<file path="src/rtl/ram_port_arbiter_pkg.sv">
// ---------------------------------------------------------------------------
// ram_port_arbiter_pkg
// Shared definitions for the RAM port arbiter slice.
//   arb_state_t : arbiter ownership state (flash load, CPU run, halt pending,
//                 diagnostics halted)
//   DEF_*       : default parameter values used by the top and win_match
// ---------------------------------------------------------------------------
package ram_port_arbiter_pkg;

   localparam int DEF_ADDR_W   = 16;
   localparam int DEF_DATA_W   = 8;
   localparam int DEF_N_WIN    = 2;
   localparam int DEF_WIN_AW   = 11;
   localparam int DEF_HALT_TMO = 1024;

   typedef enum logic [1:0] {
      ST_LOAD      = 2'd0,
      ST_RUN       = 2'd1,
      ST_HALT_PEND = 2'd2,
      ST_HALTED    = 2'd3
   } arb_state_t;

endpackage

</file>
<file path="src/rtl/ram_port_arbiter_win.sv">
// ---------------------------------------------------------------------------
// win_match
// One write-capture window: holds its [start, end) table entry, compares the
// muxed RAM write against it and registers the strobe plus window-local
// address.
// Ports:
//   clk_i, rst_i            : clock, synchronous active-high reset
//   cfgWe_i                 : table write for this entry (already decoded)
//   cfgStart_i, cfgEnd_i    : new start / end (end exclusive)
//   ramAddr_i, ramCs_i,
//   ramWe_i                 : muxed RAM request being observed
//   winWe_o                 : registered hit strobe
//   winAddr_o               : registered (ramAddr - start), truncated
// WIN_AW is expected to be no wider than ADDR_W.
// ---------------------------------------------------------------------------
module win_match
   import ram_port_arbiter_pkg::*;
#(
   parameter int ADDR_W = DEF_ADDR_W,
   parameter int WIN_AW = DEF_WIN_AW
) (
   input  logic              clk_i,
   input  logic              rst_i,
   input  logic              cfgWe_i,
   input  logic [ADDR_W-1:0] cfgStart_i,
   input  logic [ADDR_W-1:0] cfgEnd_i,
   input  logic [ADDR_W-1:0] ramAddr_i,
   input  logic              ramCs_i,
   input  logic              ramWe_i,
   output logic              winWe_o,
   output logic [WIN_AW-1:0] winAddr_o
);

   logic [ADDR_W-1:0] start_q;
   logic [ADDR_W-1:0] end_q;
   logic              winWe_q;
   logic [WIN_AW-1:0] winAddr_q;

   logic              enabled;
   logic              hit;
   logic [WIN_AW-1:0] winAddr_d;

   // A window with start >= end is treated as disabled. The hit is computed
   // from the table contents before any same-cycle config write lands.
   always_comb begin
      enabled   = (start_q < end_q);
      hit       = ramCs_i & ramWe_i & enabled &
                  (ramAddr_i >= start_q) & (ramAddr_i < end_q);
      winAddr_d = WIN_AW'(ramAddr_i - start_q);
   end

   // Table entry and output registers; the offset is registered every cycle
   // and is only meaningful alongside a strobe.
   always_ff @(posedge clk_i) begin
      if (rst_i) begin
         start_q   <= '0;
         end_q     <= '0;
         winWe_q   <= 1'b0;
         winAddr_q <= '0;
      end else begin
         if (cfgWe_i) begin
            start_q <= cfgStart_i;
            end_q   <= cfgEnd_i;
         end
         winWe_q   <= hit;
         winAddr_q <= winAddr_d;
      end
   end

   assign winWe_o   = winWe_q;
   assign winAddr_o = winAddr_q;

endmodule

</file>
<file path="src/rtl/ram_port_arbiter.sv">
// ---------------------------------------------------------------------------
// ram_port_arbiter
// Arbitrates a single RAM port between a flash loader (at boot), the CPU bus
// (normal run) and a diagnostics port (while the CPU is halted), and mirrors
// every RAM write that lands in a configurable address window onto a
// registered capture port.
// Ports:
//   clk, rst                         : clock, synchronous active-high reset
//   load_done                        : flash image load finished
//   fl_*   / cpu_* / diag_*          : requestor address, wdata, cs, we
//   phi2                             : asynchronous CPU clock (halt point)
//   diag_halt_req                    : diagnostics wants the RAM (level)
//   ram_*                            : muxed RAM port (combinational)
//   rdy, halt_ack, cpu_oe            : CPU ready, diag owns RAM, CPU bus drive
//   win_cfg_we/idx/start/end         : window table write
//   win_we, win_addr, win_wdata      : registered window capture outputs
// ---------------------------------------------------------------------------
module ram_port_arbiter
   import ram_port_arbiter_pkg::*;
#(
   parameter int ADDR_W   = DEF_ADDR_W,
   parameter int DATA_W   = DEF_DATA_W,
   parameter int N_WIN    = DEF_N_WIN,
   parameter int WIN_AW   = DEF_WIN_AW,
   parameter int HALT_TMO = DEF_HALT_TMO,
   localparam int IDX_W   = (N_WIN > 1) ? $clog2(N_WIN) : 1
) (
   input  logic                    clk,
   input  logic                    rst,
   input  logic                    load_done,
   input  logic [ADDR_W-1:0]       fl_addr,
   input  logic [DATA_W-1:0]       fl_wdata,
   input  logic                    fl_cs,
   input  logic                    fl_we,
   input  logic [ADDR_W-1:0]       cpu_addr,
   input  logic [DATA_W-1:0]       cpu_wdata,
   input  logic                    cpu_cs,
   input  logic                    cpu_we,
   input  logic                    phi2,
   input  logic                    diag_halt_req,
   input  logic [ADDR_W-1:0]       diag_addr,
   input  logic [DATA_W-1:0]       diag_wdata,
   input  logic                    diag_cs,
   input  logic                    diag_we,
   output logic [ADDR_W-1:0]       ram_addr,
   output logic [DATA_W-1:0]       ram_wdata,
   output logic                    ram_cs,
   output logic                    ram_we,
   output logic                    rdy,
   output logic                    halt_ack,
   output logic                    cpu_oe,
   input  logic                    win_cfg_we,
   input  logic [IDX_W-1:0]        win_cfg_idx,
   input  logic [ADDR_W-1:0]       win_cfg_start,
   input  logic [ADDR_W-1:0]       win_cfg_end,
   output logic [N_WIN-1:0]        win_we,
   output logic [N_WIN*WIN_AW-1:0] win_addr,
   output logic [DATA_W-1:0]       win_wdata
);

   localparam int CNT_W = $clog2(HALT_TMO) + 1;

   arb_state_t        state_q;
   arb_state_t        state_d;
   logic [CNT_W-1:0]  haltCnt_q;
   logic [CNT_W-1:0]  haltCnt_d;
   logic              phi2Meta_q;
   logic              phi2Sync_q;
   logic              phi2Prev_q;
   logic [DATA_W-1:0] winWdata_q;

   logic              phi2Fall;
   logic              haltTimeout;

   // phi2 is asynchronous: two flops to resolve metastability, a third to
   // remember the previous synchronised level for edge detection. All reset
   // high so that reset itself never looks like a falling edge.
   always_ff @(posedge clk) begin
      if (rst) begin
         phi2Meta_q <= 1'b1;
         phi2Sync_q <= 1'b1;
         phi2Prev_q <= 1'b1;
      end else begin
         phi2Meta_q <= phi2;
         phi2Sync_q <= phi2Meta_q;
         phi2Prev_q <= phi2Sync_q;
      end
   end

   assign phi2Fall    = phi2Prev_q & ~phi2Sync_q;
   assign haltTimeout = (haltCnt_q == CNT_W'(HALT_TMO - 1));

   // State and halt-timeout counter registers.
   always_ff @(posedge clk) begin
      if (rst) begin
         state_q   <= ST_LOAD;
         haltCnt_q <= '0;
      end else begin
         state_q   <= state_d;
         haltCnt_q <= haltCnt_d;
      end
   end

   // Next-state logic. A withdrawn halt request wins over a phi2 edge or a
   // timeout seen in the same cycle. The counter only advances while a halt
   // is pending, so it always starts from zero on entry.
   always_comb begin
      state_d   = state_q;
      haltCnt_d = '0;
      case (state_q)
         ST_LOAD: begin
            if (load_done) begin
               state_d = ST_RUN;
            end
         end
         ST_RUN: begin
            if (diag_halt_req) begin
               state_d = ST_HALT_PEND;
            end
         end
         ST_HALT_PEND: begin
            haltCnt_d = haltCnt_q + 1'b1;
            if (!diag_halt_req) begin
               state_d = ST_RUN;
            end else if (phi2Fall || haltTimeout) begin
               state_d = ST_HALTED;
            end
         end
         ST_HALTED: begin
            if (!diag_halt_req) begin
               state_d = ST_RUN;
            end
         end
         default: begin
            state_d = ST_LOAD;
         end
      endcase
   end

   // RAM port mux and CPU-side handshake outputs, purely from current state.
   // The CPU keeps the RAM while a halt is pending; it just is not ready.
   always_comb begin
      ram_addr  = fl_addr;
      ram_wdata = fl_wdata;
      ram_cs    = fl_cs;
      ram_we    = fl_we;
      rdy       = 1'b0;
      halt_ack  = 1'b0;
      cpu_oe    = 1'b0;
      case (state_q)
         ST_LOAD: begin
            ram_addr  = fl_addr;
            ram_wdata = fl_wdata;
            ram_cs    = fl_cs;
            ram_we    = fl_we;
         end
         ST_RUN: begin
            ram_addr  = cpu_addr;
            ram_wdata = cpu_wdata;
            ram_cs    = cpu_cs;
            ram_we    = cpu_we;
            rdy       = 1'b1;
            cpu_oe    = cpu_cs & ~cpu_we;
         end
         ST_HALT_PEND: begin
            ram_addr  = cpu_addr;
            ram_wdata = cpu_wdata;
            ram_cs    = cpu_cs;
            ram_we    = cpu_we;
         end
         ST_HALTED: begin
            ram_addr  = diag_addr;
            ram_wdata = diag_wdata;
            ram_cs    = diag_cs;
            ram_we    = diag_we;
            halt_ack  = 1'b1;
         end
         default: begin
            ram_cs = 1'b0;
            ram_we = 1'b0;
         end
      endcase
   end

   // Captured write data is shared by all windows; the per-window strobe
   // tells the consumer whether it applies.
   always_ff @(posedge clk) begin
      if (rst) begin
         winWdata_q <= '0;
      end else begin
         winWdata_q <= ram_wdata;
      end
   end

   assign win_wdata = winWdata_q;

   // One matcher per window. An index outside the table decodes to no entry,
   // so such config writes are dropped.
   for (genvar i = 0; i < N_WIN; i++) begin : g_win
      logic cfgSel;
      assign cfgSel = win_cfg_we && (32'(win_cfg_idx) == i);

      win_match #(
         .ADDR_W (ADDR_W),
         .WIN_AW (WIN_AW)
      ) u_win_match (
         .clk_i      (clk),
         .rst_i      (rst),
         .cfgWe_i    (cfgSel),
         .cfgStart_i (win_cfg_start),
         .cfgEnd_i   (win_cfg_end),
         .ramAddr_i  (ram_addr),
         .ramCs_i    (ram_cs),
         .ramWe_i    (ram_we),
         .winWe_o    (win_we[i]),
         .winAddr_o  (win_addr[i*WIN_AW +: WIN_AW])
      );
   end

endmodule

</file>
<file path="config.mk">
export PLATFORM = asap7
export DESIGN_NAME = ram_port_arbiter
export DESIGN_NICKNAME = d
export VERILOG_FILES = /design/src/rtl/ram_port_arbiter_pkg.sv /design/src/rtl/ram_port_arbiter_win.sv /design/src/rtl/ram_port_arbiter.sv
export SDC_FILE = /design/constraint.sdc
export NUM_CORES = 1
export LEC_CHECK = 0
export BUFFER_PORTS_ARGS = -buffer_cell BUFx2_ASAP7_75t_R
export CORE_MARGIN = 1.5
export CORE_UTILIZATION = 45
export CORNER = BC
export DETAILED_ROUTE_END_ITERATION = 10
export PLACE_DENSITY = 0.69
export SLEW_MARGIN = 10
export SYNTH_ARGS = -nofsm -noshare
export SYNTH_HDL_FRONTEND = slang
export SYNTH_HIERARCHICAL = 1
export SYNTH_MINIMUM_KEEP_SIZE = 0
export SYNTH_SLANG_ARGS = --single-unit
</file>
<file path="constraint.sdc">
# times in ps, capacitances in fF
create_clock -name clk -period 500 [get_ports clk]
set_clock_uncertainty 5 [all_clocks]
set_input_delay 50 -clock clk [delete_from_list [all_inputs] [get_ports clk]]
set_output_delay 50 -clock clk [all_outputs]
set_load 2 [all_outputs]
</file>
<file path="asap7_excerpts/config.mk">
# Some lines of asap7/config.mk
# A value set with ?= is a default, which the design's own settings replace.
export DONT_USE_CELLS          = *x1p*_ASAP7* *xp*_ASAP7*
export DONT_USE_CELLS          += SDF* ICG*
export PLACE_DENSITY ?= 0.60
export MIN_ROUTING_LAYER       ?= M2
export MIN_CLK_ROUTING_LAYER   ?= M4
export MAX_ROUTING_LAYER       ?= M7
</file>
<file path="asap7_excerpts/tech.lef">
# Some lines of asap7/lef/asap7_tech_1x_201209.lef
LAYER M2
  TYPE ROUTING ;
  DIRECTION HORIZONTAL ;
  WIDTH 0.018 ;
  PITCH 0.045 0.036 ;
END M2
LAYER M3
  TYPE ROUTING ;
  DIRECTION VERTICAL ;
  PITCH 0.036 ;
  WIDTH 0.018 ;
END M3
LAYER M4
  TYPE ROUTING ;
  DIRECTION HORIZONTAL ;
  PITCH 0.048 ;
  WIDTH 0.024 ;
END M4
LAYER M5
  TYPE ROUTING ;
  DIRECTION VERTICAL ;
  PITCH 0.048 ;
  WIDTH 0.024 ;
END M5
LAYER M6
  TYPE ROUTING ;
  DIRECTION HORIZONTAL ;
  PITCH 0.064 ;
  WIDTH 0.032 ;
END M6
LAYER M7
  TYPE ROUTING ;
  DIRECTION VERTICAL ;
  PITCH 0.064 ;
  WIDTH 0.032 ;
  TYPE ROUTING ;
  DIRECTION VERTICAL ;
END M7
# Some lines of asap7/lef/asap7sc7p5t_28_R_1x_220121a.lef
SITE asap7sc7p5t
  CLASS CORE ;
  SIZE 0.054 BY 0.270 ;
END asap7sc7p5t
</file>
<file path="asap7_excerpts/setRC.tcl">
# Some lines of asap7/setRC.tcl
# Resistance in kohm and capacitance in fF, per um of wire. Final timing uses extracted values instead.
set_layer_rc -layer M2 -resistance 4.62311E-02 -capacitance 1.84542E-01
set_layer_rc -layer M3 -resistance 3.63251E-02 -capacitance 1.53955E-01
set_layer_rc -layer M4 -resistance 2.03083E-02 -capacitance 1.89434E-01
set_layer_rc -layer M5 -resistance 1.93005E-02 -capacitance 1.71593E-01
set_layer_rc -layer M6 -resistance 1.18619E-02 -capacitance 1.76146E-01
set_layer_rc -layer M7 -resistance 1.25311E-02 -capacitance 1.47030E-01
set_wire_rc -signal -resistance 3.23151E-02 -capacitance 1.73323E-01
set_wire_rc -clock -resistance 5.13971E-02 -capacitance 1.44549E-01
</file>
<file path="asap7_excerpts/cells.lib">
/* An excerpt, not the whole library; the values are those that the flow read. It holds, for a
   selection of cell families, the type with the most instances after synthesis (run 1). It also
   covers part of the worst setup path after synthesis (run 1). Some of that path's arcs have their
   delay table, with only the index points near the path's slews and loads. Where several tables fit
   an arc's edges, the slowest sets its delay; tables that set no delay on this path are left out.
   Further tables are examples, with their first few index points only. Units and nominal
   conditions, the same in each file, are given once. Other cells, attributes and tables are
   omitted. */
/* asap7/lib/NLDM/asap7sc7p5t_AO_RVT_FF_nldm_211120.lib.gz */
library (asap7sc7p5t_AO_RVT_FF_nldm_211120) {
  delay_model : table_lookup;
  capacitive_load_unit (1,ff);
  leakage_power_unit : "1pW";
  time_unit : "1ps";
  voltage_unit : "1V";
  nom_temperature : 0;
  nom_voltage : 0.77;
  operating_conditions (PVT_0P77V_0C) {
    process : 1;
    temperature : 0;
    voltage : 0.77;
  }
  lu_table_template (delay_template_7x7_x1) {
    variable_1 : input_net_transition;
    variable_2 : total_output_net_capacitance;
  }
  cell (AO21x1_ASAP7_75t_R) {
    area : 0.08748;
    pin (Y) {
      direction : output;
      function : "(A1 * A2) + (B)";
      timing () {
        related_pin : "B";
        timing_sense : positive_unate;
        timing_type : combinational;
        when : "(!A1 * A2)";
        cell_fall (delay_template_7x7_x1) {
          index_1 ("5, 10");
          index_2 ("0.72, 1.44");
          values ( \
            "14.9859, 17.1689", \
            "16.1007, 18.2854" \
          );
        }
      }
    }
    pin (A1) {
      direction : input;
      capacitance : 0.620008;
      rise_capacitance : 0.620008;
      fall_capacitance : 0.611597;
    }
    pin (A2) {
      direction : input;
      capacitance : 0.634173;
      rise_capacitance : 0.634173;
      fall_capacitance : 0.634001;
    }
    pin (B) {
      direction : input;
      capacitance : 0.634463;
      rise_capacitance : 0.626818;
      fall_capacitance : 0.634463;
    }
  }
}
/* asap7/lib/NLDM/asap7sc7p5t_INVBUF_RVT_FF_nldm_220122.lib.gz */
library (asap7sc7p5t_INVBUF_RVT_FF_nldm_211120) {
  cell (INVx1_ASAP7_75t_R) {
    area : 0.04374;
    leakage_power () {
      value : 32.6162;
    }
    pin (Y) {
      direction : output;
      function : "!A";
    }
    pin (A) {
      direction : input;
      capacitance : 0.683716;
      rise_capacitance : 0.683678;
      fall_capacitance : 0.683716;
    }
  }
}
/* asap7/lib/NLDM/asap7sc7p5t_OA_RVT_FF_nldm_211120.lib.gz */
library (asap7sc7p5t_OA_RVT_FF_nldm_211120) {
  lu_table_template (delay_template_7x7_x1) {
    variable_1 : input_net_transition;
    variable_2 : total_output_net_capacitance;
  }
  power_lut_template (power_template_7x7_x1) {
    variable_1 : input_transition_time;
    variable_2 : total_output_net_capacitance;
  }
  cell (OA211x2_ASAP7_75t_R) {
    area : 0.11664;
    leakage_power () {
      value : 109.87;
    }
    pin (Y) {
      direction : output;
      function : "(A1 * B * C) + (A2 * B * C)";
      internal_power () {
        related_pin : "C";
        when : "(!A1 * A2 * B)";
        rise_power (power_template_7x7_x1) {
          index_1 ("5, 10");
          index_2 ("1.44, 2.88");
          values ( \
            "0.241871, 0.248194", \
            "0.239628, 0.245737" \
          );
        }
      }
    }
    pin (A1) {
      direction : input;
      capacitance : 0.541166;
      rise_capacitance : 0.536639;
      fall_capacitance : 0.541166;
    }
    pin (A2) {
      direction : input;
      capacitance : 0.570419;
      rise_capacitance : 0.570067;
      fall_capacitance : 0.570419;
    }
    pin (B) {
      direction : input;
      capacitance : 0.437017;
      rise_capacitance : 0.437017;
      fall_capacitance : 0.430291;
    }
    pin (C) {
      direction : input;
      capacitance : 0.447261;
      rise_capacitance : 0.447261;
      fall_capacitance : 0.439142;
    }
  }
  cell (OA21x2_ASAP7_75t_R) {
    area : 0.10206;
    pin (Y) {
      direction : output;
      function : "(A1 * B) + (A2 * B)";
      timing () {
        related_pin : "A2";
        timing_sense : positive_unate;
        timing_type : combinational;
        cell_fall (delay_template_7x7_x1) {
          index_1 ("5, 10");
          index_2 ("5.76, 11.52");
          values ( \
            "23.4994, 30.7403", \
            "24.8418, 32.0861" \
          );
        }
      }
    }
    pin (A1) {
      direction : input;
      capacitance : 0.618357;
      rise_capacitance : 0.61012;
      fall_capacitance : 0.618357;
    }
    pin (A2) {
      direction : input;
      capacitance : 0.64849;
      rise_capacitance : 0.64849;
      fall_capacitance : 0.648421;
    }
    pin (B) {
      direction : input;
      capacitance : 0.636321;
      rise_capacitance : 0.636321;
      fall_capacitance : 0.629252;
    }
  }
}
/* asap7/lib/NLDM/asap7sc7p5t_SIMPLE_RVT_FF_nldm_211120.lib.gz */
library (asap7sc7p5t_SIMPLE_RVT_FF_nldm_250407) {
  lu_table_template (delay_template_7x7) {
    variable_1 : input_net_transition;
    variable_2 : total_output_net_capacitance;
  }
  cell (AND2x2_ASAP7_75t_R) {
    area : 0.08748;
    pin (Y) {
      direction : output;
      function : "(A * B)";
      timing () {
        related_pin : "A";
        timing_sense : positive_unate;
        timing_type : combinational;
        cell_fall (delay_template_7x7) {
          index_1 ("10, 20");
          index_2 ("1.44, 2.88");
          values ( \
            "16.4898, 18.7461", \
            "19.8157, 22.0731" \
          );
        }
      }
    }
    pin (A) {
      direction : input;
      capacitance : 0.565527;
      rise_capacitance : 0.565527;
      fall_capacitance : 0.554236;
    }
    pin (B) {
      direction : input;
      capacitance : 0.577011;
      rise_capacitance : 0.576139;
      fall_capacitance : 0.577011;
    }
  }
  cell (NAND2x1_ASAP7_75t_R) {
    area : 0.08748;
    cell_leakage_power : 73.0228;
    leakage_power () {
      value : 73.0228;
    }
    pin (Y) {
      direction : output;
      function : "(!A) + (!B)";
    }
    pin (A) {
      direction : input;
      capacitance : 1.07898;
      rise_capacitance : 1.07898;
      fall_capacitance : 1.04531;
    }
    pin (B) {
      direction : input;
      capacitance : 1.08055;
      rise_capacitance : 1.07894;
      fall_capacitance : 1.08055;
    }
  }
}
/* asap7/lib/NLDM/asap7sc7p5t_SEQ_RVT_FF_nldm_220123.lib */
library (asap7sc7p5t_SEQ_RVT_FF_nldm_220123) {
  lu_table_template (delay_template_7x7) {
    variable_1 : input_net_transition;
    variable_2 : total_output_net_capacitance;
  }
  power_lut_template (passive_power_template_7x1) {
    variable_1 : input_transition_time;
  }
  cell (DFFHQNx1_ASAP7_75t_R) {
    area : 0.2916;
    leakage_power () {
      value : 150.698;
    }
    pin (QN) {
      direction : output;
      function : "IQN";
      timing () {
        related_pin : "CLK";
        timing_sense : non_unate;
        timing_type : rising_edge;
        cell_fall (delay_template_7x7) {
          index_1 ("5, 10");
          index_2 ("1.44, 2.88, 5.76");
          values ( \
            "35.789, 41.5655, 50.4255", \
            "37.3171, 43.095, 51.954" \
          );
        }
      }
    }
    pin (CLK) {
      direction : input;
      capacitance : 0.52201;
      rise_capacitance : 0.517449;
      fall_capacitance : 0.52201;
      internal_power () {
        when : "(!D * !QN)";
        fall_power (passive_power_template_7x1) {
          index_1 ("5, 10");
          values ( \
            "0.729938, 0.724046" \
          );
        }
      }
    }
    pin (D) {
      direction : input;
      capacitance : 0.62135;
      rise_capacitance : 0.62135;
      fall_capacitance : 0.619256;
    }
    ff (IQN,IQNN) {
      clocked_on : "CLK";
      next_state : "!D";
    }
  }
}
</file>
### Cells and area after synthesis (run 1), for the excerpt's cell types

Instances and area
* INVx1: count 113, area 4.943 µm²
* DFFHQNx1: count 112, area 32.659 µm²
* OA211x2: count 100, area 11.664 µm²
* NAND2x1: count 94, area 8.223 µm²
* AND2x2: count 80, area 6.998 µm²
* AO21x1: count 59, area 5.161 µm²
* OA21x2: count 35, area 3.572 µm²
* other types (32): count 318, area 38.170 µm²
* total: count 911, area 111.391 µm²

### Worst setup path after synthesis (run 1), arc by arc

OpenSTA, ideal clock, no wires.

* kind: register to register
* clock arrival at the launching flip-flop: 0.0 ps

Arc by arc
* DFFHQNx1: timing arc CLK->QN, edge in and out rise->fall, input transition 0.0 ps, load capacitance 1.85 fF, cell delay 35.9 ps
* BUFx2: timing arc A->Y, edge in and out fall->fall, input transition 19.4 ps, load capacitance 5.59 fF, cell delay 23.8 ps
* BUFx2: timing arc A->Y, edge in and out fall->fall, input transition 17.0 ps, load capacitance 5.54 fF, cell delay 22.9 ps
* AND2x2: timing arc A->Y, edge in and out fall->fall, input transition 16.9 ps, load capacitance 0.63 fF, cell delay 17.5 ps
* AO21x1: timing arc B->Y, edge in and out fall->fall, input transition 5.5 ps, load capacitance 0.65 fF, cell delay 14.9 ps
* OA21x2: timing arc A2->Y, edge in and out fall->fall, input transition 6.9 ps, load capacitance 6.50 fF, cell delay 25.0 ps
* NOR2x1: timing arc B->Y, edge in and out fall->rise, input transition 20.4 ps, load capacitance 2.26 fF, cell delay 14.5 ps
* FAx1: timing arc CI->CON, edge in and out rise->fall, input transition 19.4 ps, load capacitance 1.88 fF, cell delay 20.1 ps
* INVx1: timing arc A->Y, edge in and out fall->rise, input transition 28.9 ps, load capacitance 1.65 fF, cell delay 14.0 ps
* FAx1: timing arc CI->CON, edge in and out rise->fall, input transition 17.1 ps, load capacitance 2.20 fF, cell delay 20.8 ps
* OA22x2: timing arc A2->Y, edge in and out fall->fall, input transition 31.5 ps, load capacitance 1.00 fF, cell delay 24.0 ps
* AO221x1: timing arc B2->Y, edge in and out fall->fall, input transition 8.1 ps, load capacitance 2.46 fF, cell delay 25.9 ps
* AO221x1: timing arc B1->Y, edge in and out fall->fall, input transition 17.2 ps, load capacitance 0.43 fF, cell delay 21.2 ps
* OA211x2: timing arc B->Y, edge in and out fall->fall, input transition 7.4 ps, load capacitance 1.68 fF, cell delay 26.8 ps
* XNOR2x1: timing arc A->Y, edge in and out fall->rise, input transition 11.9 ps, load capacitance 0.58 fF, cell delay 9.0 ps
* AND2x2: timing arc B->Y, edge in and out rise->rise, input transition 10.9 ps, load capacitance 0.62 fF, cell delay 14.8 ps

* data arrival time: 331.2 ps
* data required time: 480.0 ps
* setup slack: 148.7 ps

==> results of run 1 <==
==> registers in the layout, indices dropped and copies added, names as in the netlist <==
register / count
g_win.u_win_match/winWe_o: 2
state_q: 2
win_wdata: 8
phi2Prev_q: 1
g_win.u_win_match/end_q: 32
haltCnt_q: 11
phi2Meta_q: 1
g_win.u_win_match/start_q: 32
phi2Sync_q: 1
g_win.u_win_match/winAddr_o: 22
==> power breakdown <==
part	internal (uW)	switching, uW	leakage (uW)
registers	376	31.5	0.0181
clock network	118	122	0.00211
logic	237	182	0.0617
total	731	335	0.0819
==> per-stage QoR <==
step / utilization / cell area (um^2) / instances / power, uW / worst slack [ps]
4_1_cts: 0.520 / 126 / 1167 / 1070 / 120
2_1_floorplan: - / 111 / 911 / 764 / 149
3_5_place_dp: 0.510 / 123 / 1151 / 842 / 120
3_3_place_gp: 0.510 / 123 / 1151 / 839 / 123
5_1_grt: 0.520 / 126 / 1167 / 1100 / 106
6_report: 0.520 / 126 / 1167 / 1070 / 116
==> worst register-to-register path, stage by stage (launching register included) <==
cell and delay (ps):
DFFHQNx2 79, AND2x2 37, AO21x1 15, OR2x2 15, OA21x2 20, NOR2x1 17
FAx1 23, INVx1 16, FAx1 24, OA22x2 26, AO221x1 27, AO221x1 22
OA211x2 27, XNOR2x1 9, AND2x2 15
==> worst paths after layout <==
kind | endpoint | from | slack, ps | depth (start not counted)
max | g_win[1].u_win_match/winAddr_o[9] | state_q[0] | 116 | 14
min | phi2Meta_q | phi2 | 4 | 2
max reg2reg | g_win[1].u_win_match/winAddr_o[9] | state_q[0] | 116 | 14
min reg2reg | phi2Sync_q | phi2Meta_q | 26 | 1
==> synthesized netlist by cell type (all sizes together), types with 7 or more instances <==
cell    number
DFFHQN     112
NOR2        15
BUF         55
OA211      100
INV        114
OA21        35
XOR2        33
XNOR2       37
AND3        24
OA22         8
OAI21       12
AND2        81
OR2         30
AO22        16
AO21        59
AOI211       7
OR3         22
NAND2       94
AO221        8
MAJ         16
OR4         12
==> cell type report <==
type,instances,area (um^2)
clock inverters,3,0.306
fillers,1360,116
multi-input cells,630,69.1
inverters,114,5.03
flip-flops and latches,112,32.7
clock buffers,13,2.10
repair buffers,181,13.3
well taps,114,3.32
==> kinds of logic (layout without fill, tap and decap cells) <==
group	Yosys count	count (layout)	share of synthesized area
buffers and inverters	169	311	0.0863
AND/OR/NAND/NOR	285	285	0.232
XOR/XNOR	70	70	0.102
AO/OA/AOI/OAI	255	255	0.261
adder cells (fa/ha/maj)	20	20	0.0262
flip-flops	112	112	0.293
==> per-layer routing <==
| metal | track usage | routed length, um |
|---|---|---|
| M6 | 0 | 0 |
| M5 | 0.0224 | 98 |
| M4 | 0.0410 | 317 |
| M7 | 0 | 0 |
| M3 | 0.155 | 1080 |
| M2 | 0.193 | 981 |
==> results by group, run 1 <==
Run status
  • Status: complete, no violations

Clocking
  • Worst-path clk slew: 27 ps
  • Clk sinks: 112
  • CTS tree: done
  • H-tree Lvls: 3
  • # hold bufs at CTS: 0
  • Setup Fix Bufs, Post-CTS: 0
  • Max Buffers Root-to-Sink: 2
  • Clock root cell: BUFx4
  • Total CTS buffers: 9
  • Worst-Skew Late Latency: 53 ps
  • Post-cts sizing count: 0

Yosys
  • Post-Syn Instances: 911
  • Syn Nets: 1032
  • Mapped Area: 111 um^2
  • Post-synth top flop: DFFHQNx1
  • Yosys top cell area share: 0.293
  • Seq/Total Area, Yosys: 0.293
  • Leading post-synthesis cells by cell area: DFFHQNx1 (29%), OA211x2 (10%), NAND2x1 (7.4%)
  • Synth warn: 34
  • Yosys reg bits: 112
  • Most area-hungry cell type in the Yosys netlist: DFFHQNx1
  • Async set-or-reset flop fraction in the synthesized netlist: 0
  • Mean Syn Cell Area: 0.122 um^2
  • Yosys cell types: 39

Final layout
  • Antenna diodes: 0
  • Share of layout cells above drive strength 1: 0.512
  • Final nets: 1169
  • Highest-count cells in the layout ignoring fill and taps: BUFx2 (178), INVx1 (111), DFFHQNx1 (111)
  • Area Overhead vs Synth: 12.9%
  • Most common cell after layout, fill and taps aside: BUFx2

Floorplan
  • Core area: 242 um^2
  • Die X: 18.7 um
  • Top Ports: 178
  • Die area: 351 um^2
  • Starting Density: 0.461
  • Die height: 18.7 um
  • # rows: 57

Power
  • Worst vdd ir: 2.55 mV
  • Power per Cell Area: 8480 nW/um^2
  • LEAKAGE: 0.0819 uW

STA
  • Setup TNS: 0 ps
  • Max Transition Viols Final: 0
  • Worst-margin pin slew: 217 ps
  • Tcrit/Tclk final: 0.768
  • Max Clock Freq: 2610 MHz
  • Unrepaired setup endpoints after global routing: false
  • Minimum clock period: 384 ps
  • Final setup fails: 0
  • Endpoints failing hold: 0
  • Slew margin rel.: 0.322
  • Hold_ws: 3.80 ps

Worst setup path
  • Kind of critical path: register to register
  • Setup crit start kind: register
  • Crit-path cells: AND2x2, AO21x1, OR2x2, OA21x2, NOR2x1, FAx1, INVx1, FAx1, OA22x2, AO221x1, AO221x1, OA211x2, XNOR2x1, AND2x2
  • CP max stage cell: DFFHQNx2
  • Worst path bufs/invs: 1
  • Data required, critical path: 540 ps
  • Arrival time worst endpoint: 424 ps
  • Crit path largest cell delay: 79 ps
  • CP Capture Type: register
  • Critical path peak fanout: 33
  • Delay-heaviest family, CP: compound AO/OA/AOI/OAI gates

Drt
  • Antenna-violating nets left: 0
  • Total vias in the final route: 8260
  • 1st-iter DRT viols: 257
  • Wirelength per Cell: 2.12 um
  • Drt first pass iters: 4
  • DRC: 0
  • Vias per inst: 7.08
  • Post-Route WL: 2480 um

Run
  • Max-Cap Viols: 0

GRT
  • Largest net degree at the start of global routing: 65
  • GRT Residual Overflow: 0
  • GRT Total Usage: 0.0838
  • Number of global-route vias before repair: 7526
  • First-pass GRT wire length: 3790 um

Worst hold path
  • Worst Hold Class: input pin to register

Place
  • Post-DP HPWL: 1950 um
  • Gpl congestion: 0.579
  • Input/output buffers: 177
No activity file was read; power rests on OpenSTA's default activity.
==> inputs of run 2 (changes only) <==
Settings changed: PLACE_DENSITY 0.69 to 0.71.
Clock period 500 ps to 320 ps, I/O delays scaled along.
==> run 2 against run 1 <==
Effect of this change: the run now ends with negative setup slack unresolved; count of clock-buffer cells in the layout stayed put; combinational power grew 69%; routed wire length rose by 1.2%; setup slack got worse by 130 ps; maximum frequency rose by 16%; sequential power increased by 56%; non-clock buffer count up 83; utilization rose by 3.1 points; flip-flop and latch count unchanged; global-route usage rose by 0.25 points; cell area up 6.0%; largest power group unchanged; highest routed layer unchanged.
==> results by group, run 2 (synthesized netlist as in run 1, its figures left out) <==
Power
  • Flop pwr share: 0.370 (-0.013)
  • LEAKAGE: 0.0880 uW (+7.5%)
  • Clock power frac: 0.217 (-0.008)
  • Sw frac: 0.312 (-0.00261)
  • Power per Cell Area: 12900 nW/um^2 (+52%)
  • Gate power share: 0.412 (+0.019)
  • Net Switching: 535 uW (+60%)
  • P_int: 1180 uW (+61%)
  • Worst vdd ir: 4.13 mV (+62%)
  • Final Power: 1720 uW (+61%)

GRT
  • First-pass GRT wire length: 3910 um (+3.3%)
  • GRT Total Usage: 0.0863 (+0.00254)
  • GRT Residual Overflow: 0 (unchanged)
  • Number of global-route vias before repair: 7910 (+5.1%)
  • Largest net degree at the start of global routing: 46 (-29%)

Clocking
  • CTS tree: done
  • Clock root cell: BUFx4
  • Clk sinks: 112 (unchanged)
  • Total CTS buffers: 9 (unchanged)
  • Worst-Skew Late Latency: 52 ps (about the same)
  • Max Buffers Root-to-Sink: 2 (unchanged)
  • Worst-path clk slew: 25 ps (-2 ps)
  • H-tree Lvls: 3 (unchanged)

Floorplan
  • Die area: 351 um^2 (unchanged)
  • # rows: 57 (unchanged)
  • Top Ports: 178 (unchanged)
  • Starting Density: 0.461 (unchanged)
  • Core area: 242 um^2 (unchanged)
  • Die height: 18.7 um (unchanged)
  • Die X: 18.7 um (unchanged)

Place
  • Gpl congestion: 0.582 (+0.52%)
  • Post-DP HPWL: 2010 um (+2.9%)
  • Input/output buffers: 177 (unchanged)
  • Pre-CTS setup slack: -21.3 ps (-141 ps)
  • Area after DPL: 128 um^2 (+3.6%)

Worst setup path
  • Worst reg2reg startpoint: state_q[0]
  • Critical path peak fanout: 7 (-79%)
  • Crit path launch: state_q[0]
  • Data required, critical path: 359 ps (-181 ps)
  • Arrival time worst endpoint: 371 ps (-53 ps)
  • Register-to-register setup slack: -12 ps (-128 ps)
  • FF-to-FF End: g_win[1].u_win_match/winAddr_o[9]
  • Setup crit start kind: register
  • Worst setup path end: g_win[1].u_win_match/winAddr_o[9]
  • Kind of critical path: register to register
  • FF-to-FF path depth: 14 (unchanged)
  • CP Capture Type: register

STA
  • Slew margin rel.: 0.687 (+0.365)
  • Final WS setup: -11.6 ps (-128 ps)
  • Minimum clock period: 332 ps (-52.3 ps)
  • Max Clock Freq: 3020 MHz (+16%)
  • Worst-margin pin slew: 100 ps (-117 ps)
  • Tcrit/Tclk final: 1.04 (+0.268)
  • Hold_ws: 2.92 ps (-0.880 ps)
  • Final setup fails: 4 (+4)
  • Endpoints failing hold: 0 (unchanged)
  • Max Transition Viols Final: 0 (unchanged)
  • Unrepaired setup endpoints after global routing: true

Run status
  • Status: finished with violations
  • Violated checks: negative setup slack

Worst hold path
  • Worst Hold Class: input pin to register

Drt
  • 1st-iter DRT viols: 210 (-18%)
  • Wirelength per Cell: 2.00 um (-5.5%)
  • DRC: 0 (unchanged)
  • Total vias in the final route: 8501 (+2.9%)
  • Vias per inst: 6.80 (-3.9%)
  • Post-Route WL: 2510 um (+1.2%)
  • Drt first pass iters: 4 (unchanged)
  • Antenna-violating nets left: 0 (unchanged)

Final layout
  • Highest-count cells in the layout ignoring fill and taps: BUFx2 (213), INVx1 (111), DFFHQNx1 (111)
  • Area Overhead vs Synth: 19.7%
  • Post-route cell area: 133 um^2 (+6.0%)
  • Most common cell after layout, fill and taps aside: BUFx2
  • Final nets: 1252 (+7.1%)
  • Core Util, Final: 0.551 (+0.0310)
  • Antenna diodes: 0 (unchanged)
  • Share of layout cells above drive strength 1: 0.549 (+0.0374)

Run
  • Max-Cap Viols: 0 (unchanged)
[run 2: changes by cell type in the layout (fill, tap and decap cells not counted)]
cell	change
BUFx3	+41
AND2x2	-1
NOR2x1	-2
BUFx6f	+6
BUFx4f	+1
INVx2	-1
INVx5	-2
BUFx2	+35
INVx3	+2
CKINVDCx5p33	+1
NOR2x2	+2
AND2x4	+1
[run 2: worst min-delay path by stage]
stage                                   endpoint            from  cells after the start
2_1_floorplan  g_win[0].u_win_match/winAddr_o[4]             rst                      1
3_3_place_gp                          phi2Sync_q      phi2Meta_q                      1
3_5_place_dp                          phi2Sync_q      phi2Meta_q                      1
4_1_cts            g_win[0].u_win_match/end_q[3]  win_cfg_end[3]                      3
5_1_grt            g_win[0].u_win_match/end_q[3]  win_cfg_end[3]                      3
6_report       g_win[1].u_win_match/winAddr_o[4]             rst                      2
[run 2: through the flow]
stage / setup TNS [ps] / instances
after global placement: -54.1 / 1196
final: -34.9 / 1250
after detailed placement: -69.4 / 1196
after CTS: -22.8 / 1250
after global routing: -73.0 / 1250
after floorplan: -44.6 / 911
[run 2: repair_timing]
item | CTS | global route
resized for setup | 3 | 0
hold buffers | 35 | 0
endpoints found under the hold margin | 66 | 0
setup endpoints to repair | 5 | 8
pin swaps | 10 | 13
setup buffers | 3 | 1
[run 2: area by class of cell]
type,instances,area [um^2]
fillers,1314,109
multi-input cells,630,69.3
flip-flops and latches,112,32.7
repair buffers,264,20.4
inverters,114,5.04
well taps,114,3.32
clock buffers,13,2.10
clock inverters,3,0.496
[run 2: power groups by stage]
stage / Clock, uW / Sequential (uW) / Combinational [uW]
3_3_place_gp: 0 / 656 / 695
2_1_floorplan: 0 / 641 / 556
5_1_grt: 390 / 639 / 741
6_report: 373 / 635 / 708
3_5_place_dp: 0 / 656 / 698
4_1_cts: 377 / 635 / 712
[run 2: per-layer routing]
metal  vias up  wire (um)  part of all wire  track usage
M1        3502          -                 -            -
M2        4439        987              0.39        0.199
M3         467       1090              0.43        0.159
M4          93        322              0.13       0.0376
M5           0        110             0.044       0.0283
M6           0          0                 0            0
M7           -          0                 0            0
[run 2: critical path, cell delays in order (launching register included)]
cell,delay [ps]
DFFHQNx2,55
AND2x2,17
AO21x1,10
OR2x2,13
OA21x2,27
NOR2x2,13
FAx1,21
INVx1,14
FAx1,27
OA22x2,26
AO221x1,21
AO221x1,18
OA211x2,21
XNOR2x1,15
AND2x2,15
==> inputs of run 3 (changes only) <==
Settings changed: ABC_AREA set to 1, CORE_MARGIN 1.5 to unset.
==> run 3 against run 2 <==
Effect of this change: the run now ends clean; total power grew 49%; die area shrank 7.6%; flip-flop and latch count is the same; maximum frequency grew 6.9%; setup slack gained 21 ps; hold slack lost 0.37 ps; synthesized cell count grew 6.7%; critical path depth grew 2; utilization shrank 0.38 points; global-route usage grew 0.94 points; critical endpoint unchanged; largest cell class unchanged; largest power group unchanged.
==> results by group, run 3 <==
Place
  • Input/output buffers: 177 (unchanged)
  • DP Cell Count: 1244 (+4.0%)
  • Area after DPL: 130 um^2 (+1.9%)
  • Pre-CTS setup slack: 12.5 ps (+33.8 ps)
  • Gpl congestion: 0.572 (-1.8%)
  • Post-DP HPWL: 2000 um (-0.26%)

STA
  • Minimum clock period: 310 ps (-21.4 ps)
  • Max Transition Viols Final: 0 (unchanged)
  • Unrepaired setup endpoints after global routing: false
  • Max Clock Freq: 3220 MHz (+6.9%)
  • Final WS setup: 9.85 ps (+21.4 ps)
  • Tcrit/Tclk final: 0.969 (-0.0670)
  • Endpoints failing hold: 0 (unchanged)
  • Setup TNS: 0 ps (+34.9 ps)
  • Slew margin rel.: 0.679 (-0.00799)
  • Worst-margin pin slew: 103 ps (+2.56 ps)
  • Final setup fails: 0 (-4)

Worst setup path
  • Kind of critical path: register to register
  • Critical path peak fanout: 6 (-1)
  • Arrival time worst endpoint: 344 ps (-27 ps)
  • Setup crit start kind: register
  • CP Capture Type: register
  • Data required, critical path: 354 ps (-6 ps)

Final layout
  • Highest-count cells in the layout ignoring fill and taps: BUFx2 (236), INVx1 (139), NAND2x1 (120)
  • Post-route cell area: 137 um^2 (+2.4%)
  • Filler Cells Inserted: 1419 (+8.0%)
  • Most common cell after layout, fill and taps aside: BUFx2
  • Final nets: 1319 (+5.4%)
  • Fin cells: 1319 (+5.5%)
  • Area Overhead vs Synth: 18.5%
  • Antenna diodes: 0 (unchanged)
  • Share of layout cells above drive strength 1: 0.466 (-0.0838)

Floorplan
  • Die height: 18.0 um (-3.9%)
  • Die area: 324 um^2 (-7.6%)
  • # rows: 58 (+1.8%)
  • Core area: 249 um^2 (+3.2%)
  • Starting Density: 0.462 (+0.00146)
  • Top Ports: 178 (unchanged)
  • Die X: 18.0 um (-3.9%)

Clocking
  • Worst-Skew Late Latency: 51 ps (about the same)
  • CTS tree: done
  • Clk sinks: 112 (unchanged)
  • Worst-path clk slew: 23 ps (-2 ps)
  • Total CTS buffers: 9 (unchanged)
  • Clock root cell: BUFx4
  • H-tree Lvls: 3 (unchanged)
  • Max Buffers Root-to-Sink: 2 (unchanged)

Worst hold path
  • Worst Hold Class: input pin to register

Yosys
  • Yosys cell types: 32 (-18%)
  • Leading post-synthesis cells by cell area: DFFHQNx1 (28%), OA21x2 (9.2%), NAND2x1 (9.1%)
  • Seq/Total Area, Yosys: 0.283 (-0.00986)
  • Most area-hungry cell type in the Yosys netlist: DFFHQNx1
  • Async set-or-reset flop fraction in the synthesized netlist: 0 (unchanged)
  • Syn Nets: 1093 (+5.9%)
  • Commonest cells in the netlist: INVx1 (139), NAND2x1 (120), DFFHQNx1 (112)
  • Post-Syn Instances: 972 (+6.7%)
  • Yosys top cell area share: 0.283 (-0.00986)
  • Synth warn: 34 (unchanged)
  • Post-synth top flop: DFFHQNx1
  • Mean Syn Cell Area: 0.119 um^2 (-3.0%)
  • Top-count cell post-synth: INVx1
  • Mapped Area: 115 um^2 (+3.5%)
  • Yosys reg bits: 112 (unchanged)

GRT
  • Number of global-route vias before repair: 8196 (+3.6%)
  • Largest net degree at the start of global routing: 44 (-4.3%)
  • First-pass GRT wire length: 3990 um (+1.9%)
  • GRT Total Usage: 0.0958 (+0.00944)
  • GRT Residual Overflow: 0 (unchanged)

Run
  • Max-Cap Viols: 0 (unchanged)

Power
  • Worst vdd ir: 6.62 mV (+60%)
  • LEAKAGE: 0.0875 uW (-0.60%)
  • Power per Cell Area: 18800 nW/um^2 (+46%)
  • Final Power: 2560 uW (+49%)

Drt
  • DRC: 0 (unchanged)
  • Post-Route WL: 2580 um (+3.2%)
  • 1st-iter DRT viols: 120 (-43%)
  • Antenna-violating nets left: 0 (unchanged)
  • Total vias in the final route: 8821 (+3.8%)
  • Wirelength per Cell: 1.96 um (-2.2%)
  • Drt first pass iters: 3 (-1)
  • Vias per inst: 6.69 (-1.7%)

Run status
  • Status: complete, no violations
run 3: report_power, final:
part	total (uW)	switching [uW]	leakage (uW)	internal, uW
registers	698	53.2	0.0181	645
clock network	327	176	0.00164	151
logic	1540	801	0.0678	737
total	2560	1030	0.0875	1530
run 3: path summary, 6_finish.rpt:
path              slack (ps)        startpoint                                 to  depth (start not counted)
setup / recovery          10        state_q[1]  g_win[1].u_win_match/winAddr_o[9]                         16
hold / removal             3  win_cfg_start[5]    g_win[1].u_win_match/start_q[5]                          3
setup reg to reg          10        state_q[1]  g_win[1].u_win_match/winAddr_o[9]                         16
hold reg to reg           26        phi2Meta_q                         phi2Sync_q                          1
run 3: layer usage:
metal,part of all wire,GRT usage,vias up,wire [um]
M1,-,-,3566,-
M2,0.39,0.217,4680,1000
M3,0.48,0.191,482,1230
M4,0.099,0.0330,93,256
M5,0.036,0.0260,0,93
M6,0,0,0,0
M7,0,0,-,0
run 3: cell families after synthesis:
| logic type | Yosys count | synth area share |
|---|---|---|
| and+or+nand+nor | 324 | 0.257 |
| AOI/OAI and AO/OA | 250 | 0.240 |
| buffers and inverters | 189 | 0.0884 |
| DFF | 112 | 0.283 |
| xor gates and xnor gates | 73 | 0.102 |
| adders and majority gates | 24 | 0.0299 |
run 3: worst max-delay path, stage by stage (launching register included):
cell and delay [ps]:
DFFHQNx2 56, INVx4 12, NOR2x2 8, OR2x2 21, AO221x2 35, NOR2x2 12, FAx1 20, INVx1 16
FAx1 15, INVx1 14, NOR2x1 13, OAI21x1 16, NOR2x1 9, AND2x2 18, NOR2x1 9, NAND2x1 8
AOI21x1 9
run 3: stage by stage:
step	hold slack (ps)	utilization
floorplan	23.0	-
global placement	25.7	0.522
detailed placement	25.6	0.522
CTS	0.0272	0.541
global route	0.0933	0.548
finish	2.55	0.548
run 3: area by class of cell:
cell class	count	area, um^2	share of cell area
multi-input combinational	671	72.6	0.532
sequential	112	32.7	0.239
timing repair buffer	261	19.6	0.143
inverter	143	6.34	0.0464
tap	116	3.38	0.0248
clock buffer	15	1.92	0.0141
clock inverter	1	0.0729	0.000534
run 3: repair_timing:
action,in CTS,in global routing
resized for setup,0,0
hold endpoints to repair,65,22
hold buffers,37,19
endpoints found under the setup margin,0,2
setup buffers,0,3
